This run uses the IHP SG13G2 PDK with a modified .lib file. The gates' delay, capacitance and power values were changed, so the results differ from those of the original IHP SG13G2. The other PDK files (.lef, .gds, wire RC) are unchanged.

<file path="src/rtl/kbd_input_fifo.sv">
// kbd_input_fifo: keyboard input stage. It detects new non-zero keystroke codes,
// queues them in a DEPTH-entry FIFO and serves them through two read-only MMIO
// words.
//   DATA_ADDR read : pops the head entry into rd_data (returns 0 when empty)
//   STAT_ADDR read : {47'b0, count[8:0], 6'b0, overflow, key_avail}, clears overflow
// Ports:
//   clk, reset (synchronous, active-low)
//   key_in[63:0]                    raw keystroke code, 0 = no key
//   rd_en, rd_addr[63:0]            core read strobe and address
//   rd_data[63:0], key_avail        registered outputs
// Optional feature: define KBD_DEBOUNCE_EN to accept a code only after two
// consecutive identical samples.
module kbd_input_fifo #(
    parameter int unsigned DEPTH     = 8,
    parameter logic [63:0] DATA_ADDR = 64'h100,
    parameter logic [63:0] STAT_ADDR = 64'h108
) (
    input  logic        clk,
    input  logic        reset,
    input  logic [63:0] key_in,
    input  logic        rd_en,
    input  logic [63:0] rd_addr,
    output logic [63:0] rd_data,
    output logic        key_avail
);

    localparam int unsigned AW = $clog2(DEPTH);
    localparam int unsigned CW = AW + 1;

    logic [63:0]   mem_q [DEPTH];
    logic [AW-1:0] wr_ptr_q, wr_ptr_d;
    logic [AW-1:0] rd_ptr_q, rd_ptr_d;
    logic [CW-1:0] count_q, count_d;
    logic          overflow_q, overflow_d;
    logic [63:0]   key_samp_q;
    logic [63:0]   rd_data_q, rd_data_d;
    logic          key_avail_q, key_avail_d;

    logic          push_c, pop_c, full_c, wr_c;
    logic          data_rd_c, stat_rd_c;
    logic [63:0]   status_c;

`ifdef KBD_DEBOUNCE_EN
    logic [63:0]   last_stable_q, last_stable_d;
    logic          stable_c;
`endif

    // Keystroke edge detection
    always_comb begin
`ifdef KBD_DEBOUNCE_EN
        // Stable once two consecutive samples agree; last_stable tracks 0 too,
        // so release followed by the same code pushes again.
        stable_c      = (key_in == key_samp_q);
        last_stable_d = stable_c ? key_in : last_stable_q;
        push_c        = stable_c && (key_in != last_stable_q) && (key_in != '0);
`else
        push_c        = (key_in != key_samp_q) && (key_in != '0);
`endif
    end

    // Read decode, FIFO bookkeeping and next read data
    always_comb begin
        data_rd_c   = rd_en && (rd_addr == DATA_ADDR);
        stat_rd_c   = rd_en && (rd_addr == STAT_ADDR);
        full_c      = (count_q == CW'(DEPTH));
        pop_c       = data_rd_c && (count_q != '0);
        // A simultaneous pop frees the slot, so a full FIFO can still accept.
        wr_c        = push_c && (!full_c || pop_c);
        status_c    = {47'b0, 9'(count_q), 6'b0, overflow_q, key_avail_q};

        wr_ptr_d    = wr_c  ? wr_ptr_q + AW'(1) : wr_ptr_q;
        rd_ptr_d    = pop_c ? rd_ptr_q + AW'(1) : rd_ptr_q;
        count_d     = count_q;
        if (wr_c && !pop_c) begin
            count_d = count_q + CW'(1);
        end else if (pop_c && !wr_c) begin
            count_d = count_q - CW'(1);
        end
        key_avail_d = (count_d != '0);

        // Set wins over the status-read clear on the same edge.
        overflow_d  = stat_rd_c ? 1'b0 : overflow_q;
        if (push_c && !wr_c) begin
            overflow_d = 1'b1;
        end

        rd_data_d   = rd_data_q;
        if (rd_en) begin
            if (pop_c) begin
                rd_data_d = mem_q[rd_ptr_q];
            end else if (stat_rd_c) begin
                rd_data_d = status_c;
            end else begin
                rd_data_d = '0;
            end
        end
    end

    // State registers
    always_ff @(posedge clk) begin
        if (!reset) begin
            wr_ptr_q      <= '0;
            rd_ptr_q      <= '0;
            count_q       <= '0;
            overflow_q    <= 1'b0;
            key_samp_q    <= '0;
            rd_data_q     <= '0;
            key_avail_q   <= 1'b0;
`ifdef KBD_DEBOUNCE_EN
            last_stable_q <= '0;
`endif
        end else begin
            wr_ptr_q      <= wr_ptr_d;
            rd_ptr_q      <= rd_ptr_d;
            count_q       <= count_d;
            overflow_q    <= overflow_d;
            key_samp_q    <= key_in;
            rd_data_q     <= rd_data_d;
            key_avail_q   <= key_avail_d;
`ifdef KBD_DEBOUNCE_EN
            last_stable_q <= last_stable_d;
`endif
        end
    end

    // FIFO storage; contents are qualified by the pointers, so no reset needed
    always_ff @(posedge clk) begin
        if (reset && wr_c) begin
            mem_q[wr_ptr_q] <= key_in;
        end
    end

    assign rd_data   = rd_data_q;
    assign key_avail = key_avail_q;

endmodule

</file>
<file path="config.mk">
export PLATFORM = ihp-sg13g2
export DESIGN_NAME = kbd_input_fifo
export DESIGN_NICKNAME = d
export VERILOG_FILES = /design/src/rtl/kbd_input_fifo.sv
export SDC_FILE = /design/constraint.sdc
export NUM_CORES = 1
export LEC_CHECK = 0
export BUFFER_PORTS_ARGS = -buffer_cell sg13g2_buf_2
export CORE_MARGIN = 20
export CORE_UTILIZATION = 45
export CTS_CLUSTER_SIZE = 4
export DETAILED_ROUTE_END_ITERATION = 6
export LIB_FILES = /design/modified/sg13g2_stdcell_typ_1p20V_25C.lib
export PLACE_DENSITY = 0.65
export SLEW_MARGIN = 30
export SYNTH_ARGS = -nofsm -noshare
export SYNTH_HDL_FRONTEND = slang
export SYNTH_SLANG_ARGS = --single-unit
export TNS_END_PERCENT = 5
</file>
<file path="constraint.sdc">
create_clock -name clk -period 2.4 [get_ports clk]
set_clock_uncertainty 0.1 [all_clocks]
set_input_delay 0.48 -clock clk [delete_from_list [all_inputs] [get_ports clk]]
set_output_delay 0.48 -clock clk [all_outputs]
set_load 0.05 [all_outputs]
</file>
<file path="ihp-sg13g2_excerpts/config.mk">
# Some lines of ihp-sg13g2/config.mk
# A value set with ?= is a default, which the design's own settings replace.
export DONT_USE_CELLS += \
sg13g2_lgcp_1 \
sg13g2_sighold \
sg13g2_slgcp_1 \
sg13g2_dfrbp_2
export IO_PLACER_V ?= Metal2
export IO_PLACER_H ?= Metal3
export CORE_MARGIN ?= 17.5
export PLACE_DENSITY ?= 0.65
export MIN_ROUTING_LAYER    ?= Metal2
export MAX_ROUTING_LAYER    ?= Metal5
</file>
<file path="ihp-sg13g2_excerpts/tech.lef">
# Some lines of ihp-sg13g2/lef/sg13g2_tech.lef
LAYER Metal2
  TYPE ROUTING ;
  DIRECTION VERTICAL ;
  PITCH 0.48 ;
  WIDTH 0.20 ;
END Metal2
LAYER Metal3
  TYPE ROUTING ;
  DIRECTION HORIZONTAL ;
  PITCH 0.42 ;
  WIDTH 0.20 ;
END Metal3
LAYER Metal4
  TYPE ROUTING ;
  DIRECTION VERTICAL ;
  PITCH 0.48 ;
  WIDTH 0.20 ;
END Metal4
LAYER Metal5
  TYPE ROUTING ;
  DIRECTION HORIZONTAL ;
  PITCH 0.42 ;
  WIDTH 0.20 ;
END Metal5
# Some lines of ihp-sg13g2/lef/sg13g2_stdcell.lef
SITE CoreSite
  CLASS CORE ;
  SIZE 0.48 BY 3.78 ;
END CoreSite
</file>
<file path="ihp-sg13g2_excerpts/setRC.tcl">
# Some lines of ihp-sg13g2/setRC.tcl
# kohm/um and pF/um, for estimates until the routed wires are extracted.
set_layer_rc -layer Metal2 -resistance 2.53519E-03 -capacitance 1.69121E-04
set_layer_rc -layer Metal3 -resistance 1.54329E-03 -capacitance 1.82832E-04
set_layer_rc -layer Metal4 -resistance 6.31424E-04 -capacitance 1.66454E-04
set_layer_rc -layer Metal5 -resistance 6.84051E-04 -capacitance 8.57431E-05
set_wire_rc -signal -resistance 2.07259E-03 -capacitance 1.73072E-04
set_wire_rc -clock -resistance 2.48603E-03 -capacitance 1.44812E-04
</file>
<file path="ihp-sg13g2_excerpts/modified/cells.lib">
/* modified .lib (not the original values) */
/* Excerpt of the modified library that the flow read. Cells: for some kinds of gate, the type with
   the most instances after synthesis of the first run. Some cells of the worst setup path after
   synthesis of the first run are included. Some of that path's arcs have their delay table, with
   only the index points near the path's slews and loads. Of an arc's conditions, only those that
   set its delay on the path are kept. The other tables are samples, cut to their first index
   points. Everything else is left out. */
/* /design/modified/sg13g2_stdcell_typ_1p20V_25C.lib (modified) */
library (sg13g2_stdcell_typ_1p20V_25C) {
  delay_model : table_lookup;
  capacitive_load_unit (1,pf);
  leakage_power_unit : "1pW";
  time_unit : "1ns";
  voltage_unit : "1V";
  nom_voltage : 1.2;
  power_lut_template (POWER_7x7ds1) {
    variable_1 : input_transition_time;
    variable_2 : total_output_net_capacitance;
  }
  lu_table_template (TIMING_DELAY_7x7ds1) {
    variable_1 : input_net_transition;
    variable_2 : total_output_net_capacitance;
  }
  power_lut_template (passive_POWER_7x1ds1) {
    variable_1 : input_transition_time;
  }
  cell (sg13g2_a22oi_1) {
    area : 10.8486;
    cell_leakage_power : 138.865;
    pin (Y) {
      direction : "output";
      function : "!((A1*A2)+(B1*B2))";
      max_capacitance : 0.3;
      timing () {
        related_pin : "A1";
        timing_sense : negative_unate;
        timing_type : combinational;
        cell_rise (TIMING_DELAY_7x7ds1) {
          index_1 ("0.0186, 0.0966");
          index_2 ("0.001, 0.0234");
          values ( \
            "0.0821945, 0.282036", \
            "0.124683, 0.332661" \
          );
        }
      }
    }
    pin (A1) {
      direction : "input";
      capacitance : 0.00397262;
      rise_capacitance : 0.00394313;
      fall_capacitance : 0.00400211;
    }
    pin (A2) {
      direction : "input";
      capacitance : 0.00396248;
      rise_capacitance : 0.00402824;
      fall_capacitance : 0.00389674;
    }
    pin (B1) {
      direction : "input";
      capacitance : 0.00388847;
      rise_capacitance : 0.00406406;
      fall_capacitance : 0.0037129;
    }
    pin (B2) {
      direction : "input";
      capacitance : 0.0038597;
      rise_capacitance : 0.00394085;
      fall_capacitance : 0.00377856;
    }
  }
  cell (sg13g2_and2_1) {
    area : 9.072;
    cell_leakage_power : 169.26;
    pin (X) {
      direction : "output";
      function : "(A*B)";
      max_capacitance : 0.3;
      timing () {
        related_pin : "A";
        timing_sense : positive_unate;
        timing_type : combinational;
        cell_rise (TIMING_DELAY_7x7ds1) {
          index_1 ("0.0186, 0.0966");
          index_2 ("0.001, 0.0234, 0.039");
          values ( \
            "0.0643086, 0.13103, 0.173421", \
            "0.0955326, 0.163198, 0.205516" \
          );
        }
      }
    }
    pin (A) {
      direction : "input";
      capacitance : 0.00292394;
      rise_capacitance : 0.00292603;
      fall_capacitance : 0.00292185;
    }
    pin (B) {
      direction : "input";
      capacitance : 0.00291654;
      rise_capacitance : 0.00297792;
      fall_capacitance : 0.00285515;
    }
  }
  cell (sg13g2_buf_16) {
    area : 45.36;
    pin (X) {
      direction : "output";
      function : "A";
      max_capacitance : 4.8;
      timing () {
        related_pin : "A";
        timing_sense : positive_unate;
        timing_type : combinational;
        cell_rise (TIMING_DELAY_7x7ds1) {
          index_1 ("0.0186, 0.0966");
          index_2 ("0.001, 0.3744");
          values ( \
            "0.0906708, 0.210506", \
            "0.151648, 0.273417" \
          );
        }
      }
    }
    pin (A) {
      direction : "input";
      capacitance : 0.0139809;
      rise_capacitance : 0.0142154;
      fall_capacitance : 0.0137465;
    }
  }
  cell (sg13g2_buf_8) {
    area : 23.5872;
    cell_leakage_power : 616.494;
    pin (X) {
      direction : "output";
      function : "A";
      max_capacitance : 2.4;
      internal_power () {
        related_pin : "A";
        rise_power (POWER_7x7ds1) {
          index_1 ("0.0186, 0.0966, 0.174");
          index_2 ("0.001, 0.1872");
          values ( \
            "0.0520375, 0.0579889", \
            "0.0510124, 0.0551306", \
            "0.051653, 0.0542686" \
          );
        }
      }
    }
    pin (A) {
      direction : "input";
      capacitance : 0.00702394;
      rise_capacitance : 0.00714126;
      fall_capacitance : 0.00690663;
    }
  }
  cell (sg13g2_dfrbpq_1) {
    area : 48.9888;
    cell_leakage_power : 433.939;
    pin (Q) {
      direction : "output";
      function : "IQ";
      max_capacitance : 0.3;
      timing () {
        related_pin : "CLK";
        timing_sense : non_unate;
        timing_type : rising_edge;
        cell_rise (TIMING_DELAY_7x7ds1) {
          index_1 ("0.0186, 0.0966");
          index_2 ("0.001, 0.0234, 0.039");
          values ( \
            "0.156312, 0.221556, 0.264872", \
            "0.193883, 0.259702, 0.303134" \
          );
        }
      }
    }
    pin (CLK) {
      direction : "input";
      capacitance : 0.00265889;
      rise_capacitance : 0.00285058;
      fall_capacitance : 0.00243526;
      internal_power () {
        rise_power (passive_POWER_7x1ds1) {
          index_1 ("0.0186, 0.0966, 0.174");
          values ( \
            "0.0174539, 0.0168436, 0.0168853" \
          );
        }
      }
    }
    pin (D) {
      direction : "input";
      capacitance : 0.00136284;
      rise_capacitance : 0.00135315;
      fall_capacitance : 0.00137253;
    }
    pin (RESET_B) {
      direction : "input";
      capacitance : 0.00488319;
      rise_capacitance : 0.00489273;
      fall_capacitance : 0.00487524;
    }
    ff (IQ,IQN) {
      clear : "RESET_B'";
      clocked_on : "CLK";
      next_state : "D";
    }
  }
  cell (sg13g2_inv_1) {
    area : 5.4432;
    cell_leakage_power : 76.8639;
    pin (Y) {
      direction : "output";
      function : "!(A)";
      max_capacitance : 0.3;
      timing () {
        related_pin : "A";
        timing_sense : negative_unate;
        timing_type : combinational;
        cell_rise (TIMING_DELAY_7x7ds1) {
          index_1 ("0.0186, 0.0966, 0.174");
          index_2 ("0.001, 0.0234");
          values ( \
            "0.0217986, 0.0899907", \
            "0.0422234, 0.135022", \
            "0.0524269, 0.170692" \
          );
        }
      }
    }
    pin (A) {
      direction : "input";
      capacitance : 0.0028101;
      rise_capacitance : 0.00286082;
      fall_capacitance : 0.0027594;
    }
  }
  cell (sg13g2_mux2_1) {
    area : 18.144;
    cell_leakage_power : 234.022;
    pin (X) {
      direction : "output";
      function : "(!S*A0)+(S*A1)";
      max_capacitance : 0.3;
      timing () {
        related_pin : "S";
        timing_sense : negative_unate;
        timing_type : combinational;
        when : "(A0 * !A1)";
        cell_fall (TIMING_DELAY_7x7ds1) {
          index_1 ("0.0186, 0.0966, 0.174");
          index_2 ("0.001, 0.0234");
          values ( \
            "0.151082, 0.223106", \
            "0.187471, 0.259417", \
            "0.21066, 0.282477" \
          );
        }
      }
      internal_power () {
        related_pin : "S";
        rise_power (POWER_7x7ds1) {
          index_1 ("0.0186, 0.0966");
          index_2 ("0.001, 0.0234");
          values ( \
            "0.0184258, 0.0191985", \
            "0.0182404, 0.0189739" \
          );
        }
      }
    }
    pin (A0) {
      direction : "input";
      capacitance : 0.0035591;
      rise_capacitance : 0.00361345;
      fall_capacitance : 0.00350474;
    }
    pin (A1) {
      direction : "input";
      capacitance : 0.0036923;
      rise_capacitance : 0.00374643;
      fall_capacitance : 0.00363817;
    }
    pin (S) {
      direction : "input";
      capacitance : 0.0064644;
      rise_capacitance : 0.00652364;
      fall_capacitance : 0.00640516;
    }
  }
  cell (sg13g2_nand2_2) {
    area : 10.8864;
    pin (Y) {
      direction : "output";
      function : "!(A*B)";
      max_capacitance : 0.6;
      timing () {
        related_pin : "B";
        timing_sense : negative_unate;
        timing_type : combinational;
        cell_rise (TIMING_DELAY_7x7ds1) {
          index_1 ("0.0186, 0.0966, 0.174");
          index_2 ("0.001, 0.0468");
          values ( \
            "0.0241204, 0.0885182", \
            "0.0477972, 0.130834", \
            "0.0599754, 0.164685" \
          );
        }
      }
    }
    pin (A) {
      direction : "input";
      capacitance : 0.00715727;
      rise_capacitance : 0.0072758;
      fall_capacitance : 0.00703876;
    }
    pin (B) {
      direction : "input";
      capacitance : 0.00731281;
      rise_capacitance : 0.00761896;
      fall_capacitance : 0.00700666;
    }
  }
  cell (sg13g2_nand4_1) {
    area : 10.8864;
    cell_leakage_power : 97.0661;
    pin (Y) {
      direction : "output";
      function : "!(A*B*C*D)";
      max_capacitance : 0.3;
    }
    pin (A) {
      direction : "input";
      capacitance : 0.00367492;
      rise_capacitance : 0.00371516;
      fall_capacitance : 0.00363466;
    }
    pin (B) {
      direction : "input";
      capacitance : 0.00385324;
      rise_capacitance : 0.00397693;
      fall_capacitance : 0.00372952;
    }
    pin (C) {
      direction : "input";
      capacitance : 0.00387721;
      rise_capacitance : 0.00401718;
      fall_capacitance : 0.00373724;
    }
    pin (D) {
      direction : "input";
      capacitance : 0.00383916;
      rise_capacitance : 0.00399523;
      fall_capacitance : 0.0036831;
    }
  }
  cell (sg13g2_nor2_1) {
    area : 7.2576;
    cell_leakage_power : 58.0465;
    pin (Y) {
      direction : "output";
      function : "!(A+B)";
      max_capacitance : 0.3;
    }
    pin (A) {
      direction : "input";
      capacitance : 0.00282783;
      rise_capacitance : 0.00280133;
      fall_capacitance : 0.00285434;
    }
    pin (B) {
      direction : "input";
      capacitance : 0.00271473;
      rise_capacitance : 0.00278328;
      fall_capacitance : 0.00264617;
    }
  }
  cell (sg13g2_nor2_2) {
    area : 10.8864;
    pin (Y) {
      direction : "output";
      function : "!(A+B)";
      max_capacitance : 0.3;
      timing () {
        related_pin : "B";
        timing_sense : negative_unate;
        timing_type : combinational;
        cell_fall (TIMING_DELAY_7x7ds1) {
          index_1 ("0.0966, 0.174, 0.3294");
          index_2 ("0.001, 0.0234");
          values ( \
            "0.0459736, 0.103589", \
            "0.0578123, 0.134308", \
            "0.0720878, 0.178921" \
          );
        }
      }
    }
    pin (A) {
      direction : "input";
      capacitance : 0.00539709;
      rise_capacitance : 0.00535457;
      fall_capacitance : 0.00543961;
    }
    pin (B) {
      direction : "input";
      capacitance : 0.00521202;
      rise_capacitance : 0.00534854;
      fall_capacitance : 0.00507548;
    }
  }
  cell (sg13g2_o21ai_1) {
    area : 9.072;
    cell_leakage_power : 75.984;
    pin (Y) {
      direction : "output";
      function : "!((A1+A2)*B1)";
      max_capacitance : 0.3;
      timing () {
        related_pin : "A1";
        timing_sense : negative_unate;
        timing_type : combinational;
        cell_rise (TIMING_DELAY_7x7ds1) {
          index_1 ("0.0186, 0.0966");
          index_2 ("0.001, 0.0234, 0.039");
          values ( \
            "0.0975886, 0.326495, 0.483237", \
            "0.139209, 0.373807, 0.530961" \
          );
        }
      }
    }
    pin (A1) {
      direction : "input";
      capacitance : 0.00296696;
      rise_capacitance : 0.00304848;
      fall_capacitance : 0.00288545;
    }
    pin (A2) {
      direction : "input";
      capacitance : 0.00293973;
      rise_capacitance : 0.00310424;
      fall_capacitance : 0.00277522;
    }
    pin (B1) {
      direction : "input";
      capacitance : 0.00282447;
      rise_capacitance : 0.00290367;
      fall_capacitance : 0.00274528;
    }
  }
  cell (sg13g2_or3_2) {
    area : 14.5152;
    cell_leakage_power : 158.458;
    pin (X) {
      direction : "output";
      function : "(A+B+C)";
      max_capacitance : 0.6;
    }
    pin (A) {
      direction : "input";
      capacitance : 0.00237883;
      rise_capacitance : 0.00238646;
      fall_capacitance : 0.0023712;
    }
    pin (B) {
      direction : "input";
      capacitance : 0.00231982;
      rise_capacitance : 0.00235182;
      fall_capacitance : 0.00228781;
    }
    pin (C) {
      direction : "input";
      capacitance : 0.00220497;
      rise_capacitance : 0.0022954;
      fall_capacitance : 0.00211455;
    }
  }
  cell (sg13g2_or4_1) {
    area : 14.5152;
    pin (X) {
      direction : "output";
      function : "(A+B+C+D)";
      max_capacitance : 0.3;
      timing () {
        related_pin : "C";
        timing_sense : positive_unate;
        timing_type : combinational;
        cell_rise (TIMING_DELAY_7x7ds1) {
          index_1 ("0.0186, 0.0966");
          index_2 ("0.001, 0.0234");
          values ( \
            "0.0657417, 0.135459", \
            "0.10688, 0.177319" \
          );
        }
      }
    }
    pin (A) {
      direction : "input";
      capacitance : 0.00238082;
      rise_capacitance : 0.00239294;
      fall_capacitance : 0.00236871;
    }
    pin (B) {
      direction : "input";
      capacitance : 0.00229738;
      rise_capacitance : 0.00232967;
      fall_capacitance : 0.0022651;
    }
    pin (C) {
      direction : "input";
      capacitance : 0.00226724;
      rise_capacitance : 0.00231414;
      fall_capacitance : 0.00222035;
    }
    pin (D) {
      direction : "input";
      capacitance : 0.00219171;
      rise_capacitance : 0.00228764;
      fall_capacitance : 0.00209577;
    }
  }
  cell (sg13g2_tiehi) {
    area : 7.2576;
    cell_leakage_power : 67.9373;
    pin (L_HI) {
      direction : "output";
      function : "1";
    }
  }
  cell (sg13g2_xor2_1) {
    area : 14.5152;
    cell_leakage_power : 194.058;
    pin (X) {
      direction : "output";
      function : "(A^B)";
      max_capacitance : 0.3;
      timing () {
        related_pin : "A";
        timing_sense : non_unate;
        timing_type : combinational;
        cell_rise (TIMING_DELAY_7x7ds1) {
          index_1 ("0.0186, 0.0966, 0.174");
          index_2 ("0.001, 0.0234");
          values ( \
            "0.0563772, 0.18304", \
            "0.083846, 0.214816", \
            "0.100656, 0.241565" \
          );
        }
      }
    }
    pin (A) {
      direction : "input";
      capacitance : 0.00505584;
      rise_capacitance : 0.00511601;
      fall_capacitance : 0.00499565;
    }
    pin (B) {
      direction : "input";
      capacitance : 0.00451934;
      rise_capacitance : 0.00459076;
      fall_capacitance : 0.00444792;
    }
  }
}
</file>
# results with the modified .lib
Cells and area after synthesis of the first run, for the excerpt's cell types
Instances and area: dfrbpq_1 (count 655, total area 32087.7 um^2); mux2_1 (count 580, total area 10523.5 um^2); buf_8 (count 79, total area 1863.4 um^2); nor2_1 (count 71, total area 515.3 um^2); xor2_1 (count 69, total area 1001.5 um^2); and2_1 (count 66, total area 598.8 um^2); buf_16 (count 65, total area 2948.4 um^2); a22oi_1 (count 64, total area 694.3 um^2); nand4_1 (count 18, total area 196.0 um^2); or3_2 (count 6, total area 87.1 um^2); inv_1 (count 6, total area 32.7 um^2); or4_1 (count 4, total area 58.1 um^2); nor2_2 (count 3, total area 32.7 um^2); o21ai_1 (count 2, total area 18.1 um^2); nand2_2 (count 1, total area 10.9 um^2); tiehi (count 1, total area 7.3 um^2); types not in the excerpt (17) (count 370, total area 7395.5 um^2); all cells (count 2060, total area 58071.1 um^2).

Slew, load and delay along the worst setup path after synthesis of the first run
Ideal clock, no wire load.

Kind: input to register. Input arrival: 0.4800 ns.

Arcs: buf_8 (pins A to X, edges fall to fall, slew at the input 0.0000 ns, output load 0.0187 pF, cell delay 0.0978 ns); buf_16 (pins A to X, edges fall to fall, slew at the input 0.0357 ns, output load 0.0338 pF, cell delay 0.1249 ns); nor4_1 (pins A to Y, edges fall to rise, slew at the input 0.0370 ns, output load 0.0040 pF, cell delay 0.1875 ns); nand4_1 (pins D to Y, edges rise to fall, slew at the input 0.1566 ns, output load 0.0054 pF, cell delay 0.1559 ns); nor4_2 (pins A to Y, edges fall to rise, slew at the input 0.1129 ns, output load 0.0140 pF, cell delay 0.2599 ns); nor2_2 (pins B to Y, edges rise to fall, slew at the input 0.2192 ns, output load 0.0069 pF, cell delay 0.0845 ns); buf_8 (pins A to X, edges fall to fall, slew at the input 0.0675 ns, output load 0.0463 pF, cell delay 0.1660 ns); nand2_2 (pins B to Y, edges fall to rise, slew at the input 0.0554 ns, output load 0.0234 pF, cell delay 0.0712 ns); or4_1 (pins C to X, edges rise to rise, slew at the input 0.0648 ns, output load 0.0071 pF, cell delay 0.1093 ns); buf_8 (pins A to X, edges rise to rise, slew at the input 0.0453 ns, output load 0.0214 pF, cell delay 0.1244 ns); buf_16 (pins A to X, edges rise to rise, slew at the input 0.0411 ns, output load 0.0972 pF, cell delay 0.1393 ns); buf_16 (pins A to X, edges rise to rise, slew at the input 0.0627 ns, output load 0.0652 pF, cell delay 0.1460 ns); mux2_1 (pins S to X, edges rise to fall, slew at the input 0.0517 ns, output load 0.0014 pF, cell delay 0.1677 ns).

Arrival time: 2.3144 ns. Required time: 2.1771 ns. Setup slack: -0.1373 ns.

# results with the modified .lib
==> results.cfg, run 1 <==
[grt]
grt_pass1_vias = 21300
grt_antenna_before_repair = 1
metal4_usage_pct = 0.0316
grt_busiest_layer = Metal2
grt_util_metal3_pct = 16.6
grt_max_degree = 17
grt_overflow = 0
grt_usage_pct = 9.44
grt_pass1_wl_mm = 171
use_metal2_pct = 21.5

[floorplanning]
start_util_pct = 45.5
io_pins = 196
fp-row-count = 94
tapCellCount = 0
dieArea_sq_um = 159000
die_h_um = 399
coreArea_sq_um = 128000
die_w_um = 399

[yosys]
ys_ff_latch = 655
ys_seq_area_share_pct = 55.3
synth_cell_type_count = 33
syn_avg_cell_area_sq_um = 28.2
syn_area_sq_um = 58100
yosysWarningCount = 1
synth_ff_type = dfrbpq_1
synthCells = 2060

[sta]
fin_tns_setup_ns = -21.77
tightest_slew_ns = 0.506
max_freq_mhz = 392
fin_ws_ns = -0.151
finalSetupViolations = 297
slew_headroom_pct = 79.8
finalCriticalPeriod_ns = 2.55
rsz0062_at_grt = true
finalHoldViolations = 0
min_period_over_period_pct = 106
drv_fanout = 1
slew_viol_final = 0
hold_ws_ns = 0.0687

[cts]
cts_root_buffer = buf_16
cts_buffers = 213
insertion_delay_ns = 0.69
htree_levels = 5
path_clk_slew_ns = 0.03
cts_tree = built
clkSinkCount = 655
cts.path.max_buffers = 4

[placed_design]
dp_hpwl_mm = 88.9
place_congestion = 0.565
post_dp_cell_area_sq_um = 62400
portBuffers = 195
place_ws_ns = -1.07
dp.cells = 3117

[power_and_ir_drop]
p_total_mw = 58.1
p_leak_nw = 4390
power_density_nw_per_um2 = 773
irDropWorstVdd_uv = 16100

[route]
dr_total_vias = 19100
drc_errors = 0
wl_per_cell_um = 34.7
first_iter_violations = 727
routed_wl_mm = 116
final_antenna_net_count = 0
avgViaCountPerCell = 5.69
drt_first_pass_iters = 4

[worst_setup_path]
crit_arrival_ns = 3.01
critPathKind = reg -> reg
reg2reg_from = key_samp_q[58]$_SDFF_PN0_
worstRegToRegCells = 11
cp-endpoint = mem_q[1][32]$_DFFE_PP_
worstPathRequired_ns = 2.86
r2r-end = mem_q[1][32]$_DFFE_PP_
cp-end-kind = register
start_kind = register
rrSetupSlack_ns = -0.15
cp-startpoint = key_samp_q[58]$_SDFF_PN0_
critical_path_peak_fanout = 8

[cells_and_area]
drive_gt1_share_pct = 20.3
syn2layout_area_growth_pct = 29.3
final_core_util_pct = 58.9
finalInstanceArea_sq_um = 75100
final_cells = 3356
nets = 3484
n_antenna_cell = 0

[run]
cap_violations = 0

[worst_hold_path]
hold_path_class = in -> reg

[status]
violations = fanout limit, setup timing
status = complete, but fails checks
-- critical path: stages (launching register included) --
cell and delay, ns:
dfrbpq_1 0.18, xor2_1 0.10, nor4_2 0.21, buf_2 0.20, nand4_1 0.23, nor4_2 0.24
nor2_2 0.10, nand2_2 0.09, or3_2 0.29, buf_8 0.25, buf_2 0.21, mux2_1 0.21
-- cell families (layout without fill, tap and decap cells) --
group | Yosys count | after routing | synth area share [%]
buffers and inverters | 280 | 922 | 10.6
XOR/XNOR | 70 | 70 | 1.75
flip-flops | 655 | 655 | 55.3
other | 1 | 655 | 0.0125
AND/OR/NAND/NOR | 271 | 271 | 4.49
AO/OA/AOI/OAI | 75 | 75 | 1.37
multiplexers | 708 | 708 | 26.5
-- cell usage in the layout, fill, tap and decap left out, types with 2 or more instances in the layout --
master and n:
dfrbpq_1 655, tiehi 655, mux2_1 580, buf_2 308, buf_1 266, buf_16 256
mux4_1 128, nor2_1 71, xor2_1 69, and2_1 66, buf_8 65, a22oi_1 64
nor4_1 34, nor4_2 26, nand4_1 18, buf_4 15, nand2_1 11, a21oi_1 9
inv_1 7, nand3_1 7, nand2b_1 7, or3_2 6, dlygate4sd3_1 5, nor3_1 4
nor2_2 3, and4_1 3, or4_1 3, or2_1 3, or3_1 3, and3_1 3
o21ai_1 2
-- registers in the layout, indices dropped and copies added (netlist names), named ones only --
| name | cells |
|---|---|
| overflow_q | 1 |
| mem_q | 512 |
| rd_ptr_q | 3 |
| rd_data | 64 |
| key_samp_q | 64 |
| key_avail | 1 |
| wr_ptr_q | 3 |
| count_q | 4 |
-- repair_timing --
| item | CTS | global route |
|---|---|---|
| setup buffers | 8 | 9 |
| cloned | 0 | 0 |
| hold buffers | 4 | 1 |
| gates resized for setup | 224 | 77 |
| endpoints found under the hold margin | 4 | 1 |
| setup endpoints to repair | 515 | 550 |
| pin swaps | 6 | 8 |
-- how the worst min path moves through the flow --
stage	slack (ns)	end	depth (start not counted)	from
floorplan	0.20	register	2	rd_ptr_q[2]$_SDFFE_PN0P_
global placement	0.22	rd_ptr_q[2]$_SDFFE_PN0P_	2	rd_ptr_q[2]$_SDFFE_PN0P_
detailed placement	0.23	mem_q[0][5]$_DFFE_PP_	1	mem_q[0][5]$_DFFE_PP_
CTS	0.005	key_samp_q[4]$_SDFF_PN0_	3	key_in[4]
global route	0.003	key_samp_q[1]$_SDFF_PN0_	3	key_in[1]
finish	0.07	key_samp_q[4]$_SDFF_PN0_	3	key_in[4]
-- routing by layer --
layer | wire length [um] | vias up
Metal1 | - | 10100
Metal2 | 58900 | 8814
Metal3 | 55900 | 221
Metal4 | 1460 | 6
Metal5 | 70 | -
-- synth_stat cells (5+ instances only) --
| master | number | area share (%) |
|---|---|---|
| nor2_1 | 71 | 0.89 |
| and2_1 | 66 | 1.0 |
| mux4_1 | 128 | 8.4 |
| a21oi_1 | 9 | 0.14 |
| or3_2 | 6 | 0.15 |
| dfrbpq_1 | 655 | 55 |
| buf_8 | 79 | 3.2 |
| nor4_1 | 55 | 1.0 |
| buf_1 | 60 | 0.75 |
| buf_2 | 25 | 0.39 |
| inv_1 | 6 | 0.056 |
| a22oi_1 | 64 | 1.2 |
| nand3_1 | 7 | 0.11 |
| xor2_1 | 69 | 1.7 |
| nand4_1 | 18 | 0.34 |
| nand2_1 | 11 | 0.14 |
| mux2_1 | 580 | 18 |
| nor4_2 | 5 | 0.19 |
| buf_16 | 65 | 5.1 |
| nand2b_1 | 7 | 0.11 |
| buf_4 | 45 | 1.1 |
-- where the power goes --
| group | switching [mW] | internal [mW] |
|---|---|---|
| sequential | 1.11 | 28.8 |
| combinational | 1.20 | 4.39 |
| clock | 4.17 | 18.4 |
| total | 6.48 | 51.6 |
-- area by class of cell --
class	count	area, sq um
inverters	6	32.7
clock inverters	1	5.44
tie cells	655	4750
repair buffers	698	8330
fillers	5942	52500
clock buffers	217	9840
flip-flops and latches	655	32100
multi-input cells	1124	20000
Note: power is estimated with default switching activity, not from simulation.
==> inputs of run 2 (changes only) <==
--- a/config.mk
+++ b/config.mk
@@ -6,6 +6,7 @@
 export NUM_CORES = 1
 export LEC_CHECK = 0
 export BUFFER_PORTS_ARGS = -buffer_cell sg13g2_buf_2
+export CORE_ASPECT_RATIO = 1.75
 export CORE_MARGIN = 20
 export CORE_UTILIZATION = 45
 export CTS_CLUSTER_SIZE = 4
# results with the modified .lib
==> run 2 against run 1 <==
The run still ends with fanout limit, setup timing unresolved; final cell count is 0.60% lower; sequential cell count stayed put; sequential power hardly changed; critical path type unchanged; highest routed layer unchanged.
==> results.cfg, run 2 (synthesis gave the netlist of run 1 again) <==
[status]
status = complete, but fails checks
violations = fanout limit, setup timing

[sta]
finalCriticalPeriod_ns = 2.45
slew_headroom_pct = 75.4
slew_viol_final = 0
tightest_slew_ns = 0.617
max_freq_mhz = 409
fin_ws_ns = -0.0458
rsz0062_at_grt = true
min_period_over_period_pct = 102
hold_ws_ns = 0.0800
drv_fanout = 1
finalSetupViolations = 48
fin_tns_setup_ns = -0.783
finalHoldViolations = 0

[grt]
grt_usage_pct = 9.37
grt_max_degree = 17
grt_pass1_vias = 21000
grt_overflow = 0
grt_antenna_before_repair = 0
grt_pass1_wl_mm = 171

[cts]
path_clk_slew_ns = 0.03
cts_tree = built
cts.path.max_buffers = 4
cts_root_buffer = buf_16
cts_buffers = 213
clkSinkCount = 655
htree_levels = 5
insertion_delay_ns = 0.68

[power_and_ir_drop]
p_leak_nw = 4480
irDropWorstVdd_uv = 9220
power_density_nw_per_um2 = 785

[worst_hold_path]
hold_path_class = in -> reg

[cells_and_area]
layout_common_cells = dfrbpq_1, tiehi, mux2_1
nets = 3464
drive_gt1_share_pct = 19.2
n_antenna_cell = 0
syn2layout_area_growth_pct = 27.1
final_core_util_pct = 57.6
largest_register_ffs = 512
top_register = mem_q

[floorplanning]
coreArea_sq_um = 128000
io_pins = 196
die_w_um = 312
die_h_um = 515
tapCellCount = 0
start_util_pct = 45.3
fp-row-count = 125
dieArea_sq_um = 161000

[worst_setup_path]
crit_arrival_ns = 2.89
critPathKind = reg -> reg
start_kind = register
worstPathRequired_ns = 2.85
cp-end-kind = register
critical_path_peak_fanout = 8

[route]
drt_first_pass_iters = 5
first_iter_violations = 742
drc_errors = 0
wl_per_cell_um = 34.9
dr_total_vias = 19100
routed_wl_mm = 116
final_antenna_net_count = 0
avgViaCountPerCell = 5.72

[placed_design]
place_ws_ns = -0.851
dp_hpwl_mm = 90.2
place_congestion = 0.564
portBuffers = 195

[run]
cap_violations = 0
[run 2: cell count changes in the layout (fill, tap and decap cells not counted), moves of 7 or more]
cell,previous run,this run
buf_8,65,58
buf_16,256,226
buf_4,15,37
buf_2,308,283
buf_1,266,286
[run 2: critical path, cell delays in order (launching register included)]
cell      delay, ns
dfrbpq_1       0.18
xor2_1         0.14
nor4_1         0.27
nand4_1        0.21
nor4_2         0.24
nor2_2         0.11
nand2_2        0.10
buf_1          0.15
or3_2          0.25
buf_16         0.24
buf_8          0.16
mux2_1         0.18
[run 2: layout make-up]
class / count / area, sq um
clock buffers: 217 / 9840
clock inverters: 1 / 5.44
fillers: 6148 / 54300
inverters: 6 / 32.7
multi-input cells: 1124 / 20100
flip-flops and latches: 655 / 32100
tie cells: 655 / 4750
repair buffers: 678 / 7040
[run 2: what timing repair did]
item                                   CTS  global route
endpoints found under the hold margin    4             1
resized for setup                       71           140
setup endpoints to repair              489           416
setup buffers                            1             4
hold buffers                             4             1
pin swaps                                4             5
[run 2: metal layers]
layer	global-route usage, %	up-vias	wire length [um]
Metal5	0	-	43
Metal4	0.0527	2	1210
Metal1	-	10000	-
Metal3	14.5	201	49600
Metal2	23.9	8848	65400
[run 2: power by group]
| part | switching, mW | internal (mW) |
|---|---|---|
| clock network | 4.17 | 18.4 |
| registers | 1.10 | 28.8 |
| logic | 1.20 | 4.29 |
[run 2: worst paths after layout]
path                                  start                         to  slack (ns)  cells after the start
hold reg to reg       mem_q[3][5]$_DFFE_PP_      mem_q[3][5]$_DFFE_PP_        0.23                      1
setup reg to reg  key_samp_q[22]$_SDFF_PN0_     mem_q[6][37]$_DFFE_PP_       -0.05                     11
setup / recovery  key_samp_q[22]$_SDFF_PN0_     mem_q[6][37]$_DFFE_PP_       -0.05                     11
hold / removal                   key_in[13]  key_samp_q[13]$_SDFF_PN0_        0.08                      3
[run 2: through the flow]
stage,power [mW],area [sq um],cells
after floorplan,34.8,63300,2714
after global placement,35.3,62300,3110
after detailed placement,35.5,62300,3110
after CTS,58.0,72700,3332
after global routing,59.0,73800,3336
final,57.9,73800,3336
==> inputs of run 3 (changes only) <==
--- a/config.mk
+++ b/config.mk
@@ -9,10 +9,13 @@
 export CORE_ASPECT_RATIO = 1.75
 export CORE_MARGIN = 20
 export CORE_UTILIZATION = 45
+export CTS_BUF_LIST = sg13g2_buf_8
 export CTS_CLUSTER_SIZE = 4
 export DETAILED_ROUTE_END_ITERATION = 6
 export LIB_FILES = /design/modified/sg13g2_stdcell_typ_1p20V_25C.lib
 export PLACE_DENSITY = 0.65
+export RECOVER_POWER = 25
+export SKIP_CTS_REPAIR_TIMING = 1
 export SLEW_MARGIN = 30
 export SYNTH_ARGS = -nofsm -noshare
 export SYNTH_HDL_FRONTEND = slang
# results with the modified .lib
==> run 3 against run 2 <==
The flow still finishes with violations (fanout limit, setup timing); sequential power barely moved; design area fell by 6.5%; power fell by 17%; critical path type unchanged; critical endpoint is now mem_q[5][56]$_DFFE_PP_; largest cell class unchanged.
==> results.cfg, run 3 (synthesis gave the netlist of run 1 again) <==
[worst_setup_path]
worstPathRequired_ns = 2.90
cp-end-kind = register
cp_common_cell = nor4_2
start_kind = register
crit_arrival_ns = 2.92
reg2reg_from = key_samp_q[1]$_SDFF_PN0_
critPathMaxStageDelay_ns = 0.29
critPathBufInv = 3
critical_path_peak_fanout = 8
cp_slowest_cell = nor4_2
path_cells = xor2_1 -> nor4_2 -> nand4_1 -> nor4_2 -> nor2_2 -> nand2_2 -> buf_2 -> or3_2 -> buf_8 -> buf_4 -> mux2_1
critPathTopFamily = simple AND/OR/NAND/NOR gates
critPathKind = reg -> reg
worstRegToRegCells = 11
cp-startpoint = key_samp_q[1]$_SDFF_PN0_
path_depth = 11

[worst_hold_path]
hold_depth = 3
worstHoldStart = key_in[24]
hold_path_class = in -> reg

[cells_and_area]
finalInstanceArea_sq_um = 69000
multi_input_area_sq_um = 20000
n_antenna_cell = 0
final_cells = 3355
drive_gt1_share_pct = 18.9
nets = 3483
syn2layout_area_growth_pct = 18.9
layout_common_cells = tiehi, dfrbpq_1, mux2_1
top_register = mem_q
fillCellCount = 6605
seq_area_sq_um = 32100
largest_register_ffs = 512
mostFrequentLayoutCell = tiehi

[route]
routed_wl_mm = 116
drt_first_pass_iters = 4
wl_metal2_mm = 64.9
dr_wl_metal3_mm = 49.5
wl_per_cell_um = 34.5
first_iter_violations = 773
metal4_length_mm = 1.20
final_antenna_net_count = 0
top_layer = Metal4
drc_errors = 0
dr_total_vias = 19100
avgViaCountPerCell = 5.68

[sta]
hold_ws_ns = 0.0473
finalHoldViolations = 0
finalSetupViolations = 8
min_period_over_period_pct = 101
drv_fanout = 1
rsz0062_at_grt = true
max_freq_mhz = 413
finalCriticalPeriod_ns = 2.42
tightest_slew_ns = 0.632
slew_headroom_pct = 74.8
fin_ws_ns = -0.0208
slew_viol_final = 0

[grt]
grt_max_degree = 17
grt_pass1_vias = 21000
grt_overflow = 0
grt_usage_pct = 9.26
grt_antenna_before_repair = 0
grt_pass1_wl_mm = 169

[placed_design]
place_congestion = 0.564
place_ws_ns = -0.851
post_dp_cell_area_sq_um = 62300
dp.cells = 3110
portBuffers = 195
dp_hpwl_mm = 90.2

[floorplanning]
start_util_pct = 45.3
fp-row-count = 125
dieArea_sq_um = 161000
io_pins = 196
coreArea_sq_um = 128000
die_w_um = 312
die_h_um = 515
tapCellCount = 0

[cts]
clkSinkCount = 655
htree_levels = 5
insertion_delay_ns = 0.74
cts_tree = built
cts_buffers = 213
path_clk_slew_ns = 0.04
cts_root_buffer = buf_8
cts.path.max_buffers = 4

[power_and_ir_drop]
p_leak_nw = 4670
p_total_mw = 47.9
irDropWorstVdd_uv = 9410
power_density_nw_per_um2 = 693

[run]
cap_violations = 0

[status]
violations = fanout limit, setup timing
status = complete, but fails checks
## run 3: area by class of cell
type                            count  area share [%]
Tie cell                          655            6.89
Multi-Input combinational cell   1124            29.0
Inverter                            6          0.0473
Clock inverter                      1         0.00789
Clock buffer                      217            7.41
Timing Repair Buffer              697            10.1
Sequential cell                   655            46.5
## run 3: path summary, 6_finish.rpt
kind | to | slack (ns)
max | mem_q[5][56]$_DFFE_PP_ | -0.02
min | key_samp_q[24]$_SDFF_PN0_ | 0.05
max reg2reg | mem_q[5][56]$_DFFE_PP_ | -0.02
min reg2reg | mem_q[2][39]$_DFFE_PP_ | 0.23
## run 3: report_power, final
| part | total (mW) | switching [mW] | internal (mW) |
|---|---|---|---|
| Combinational | 5.49 | 1.19 | 4.30 |
| Sequential | 29.8 | 1.10 | 28.7 |
| Clock | 12.5 | 3.25 | 9.27 |
## run 3: metrics by stage
stage,setup TNS (ns),util (%)
6_report,-0.0612,53.9
3_3_place_gp,-338.61,48.6
5_1_grt,-15.55,53.9
3_5_place_dp,-374.08,48.6
2_1_floorplan,-35.40,-
4_1_cts,-102.88,52.6
## run 3: tightest hold or removal path, cell delays in order
cell and delay, ns:
buf_2 0.13, buf_1 0.16, and2_1 0.08
## run 3: layer usage
metal	track usage (%)	vias to the layer above
Metal1	-	10100
Metal2	23.6	8841
Metal3	14.4	169
Metal4	0	0
Metal5	0	-
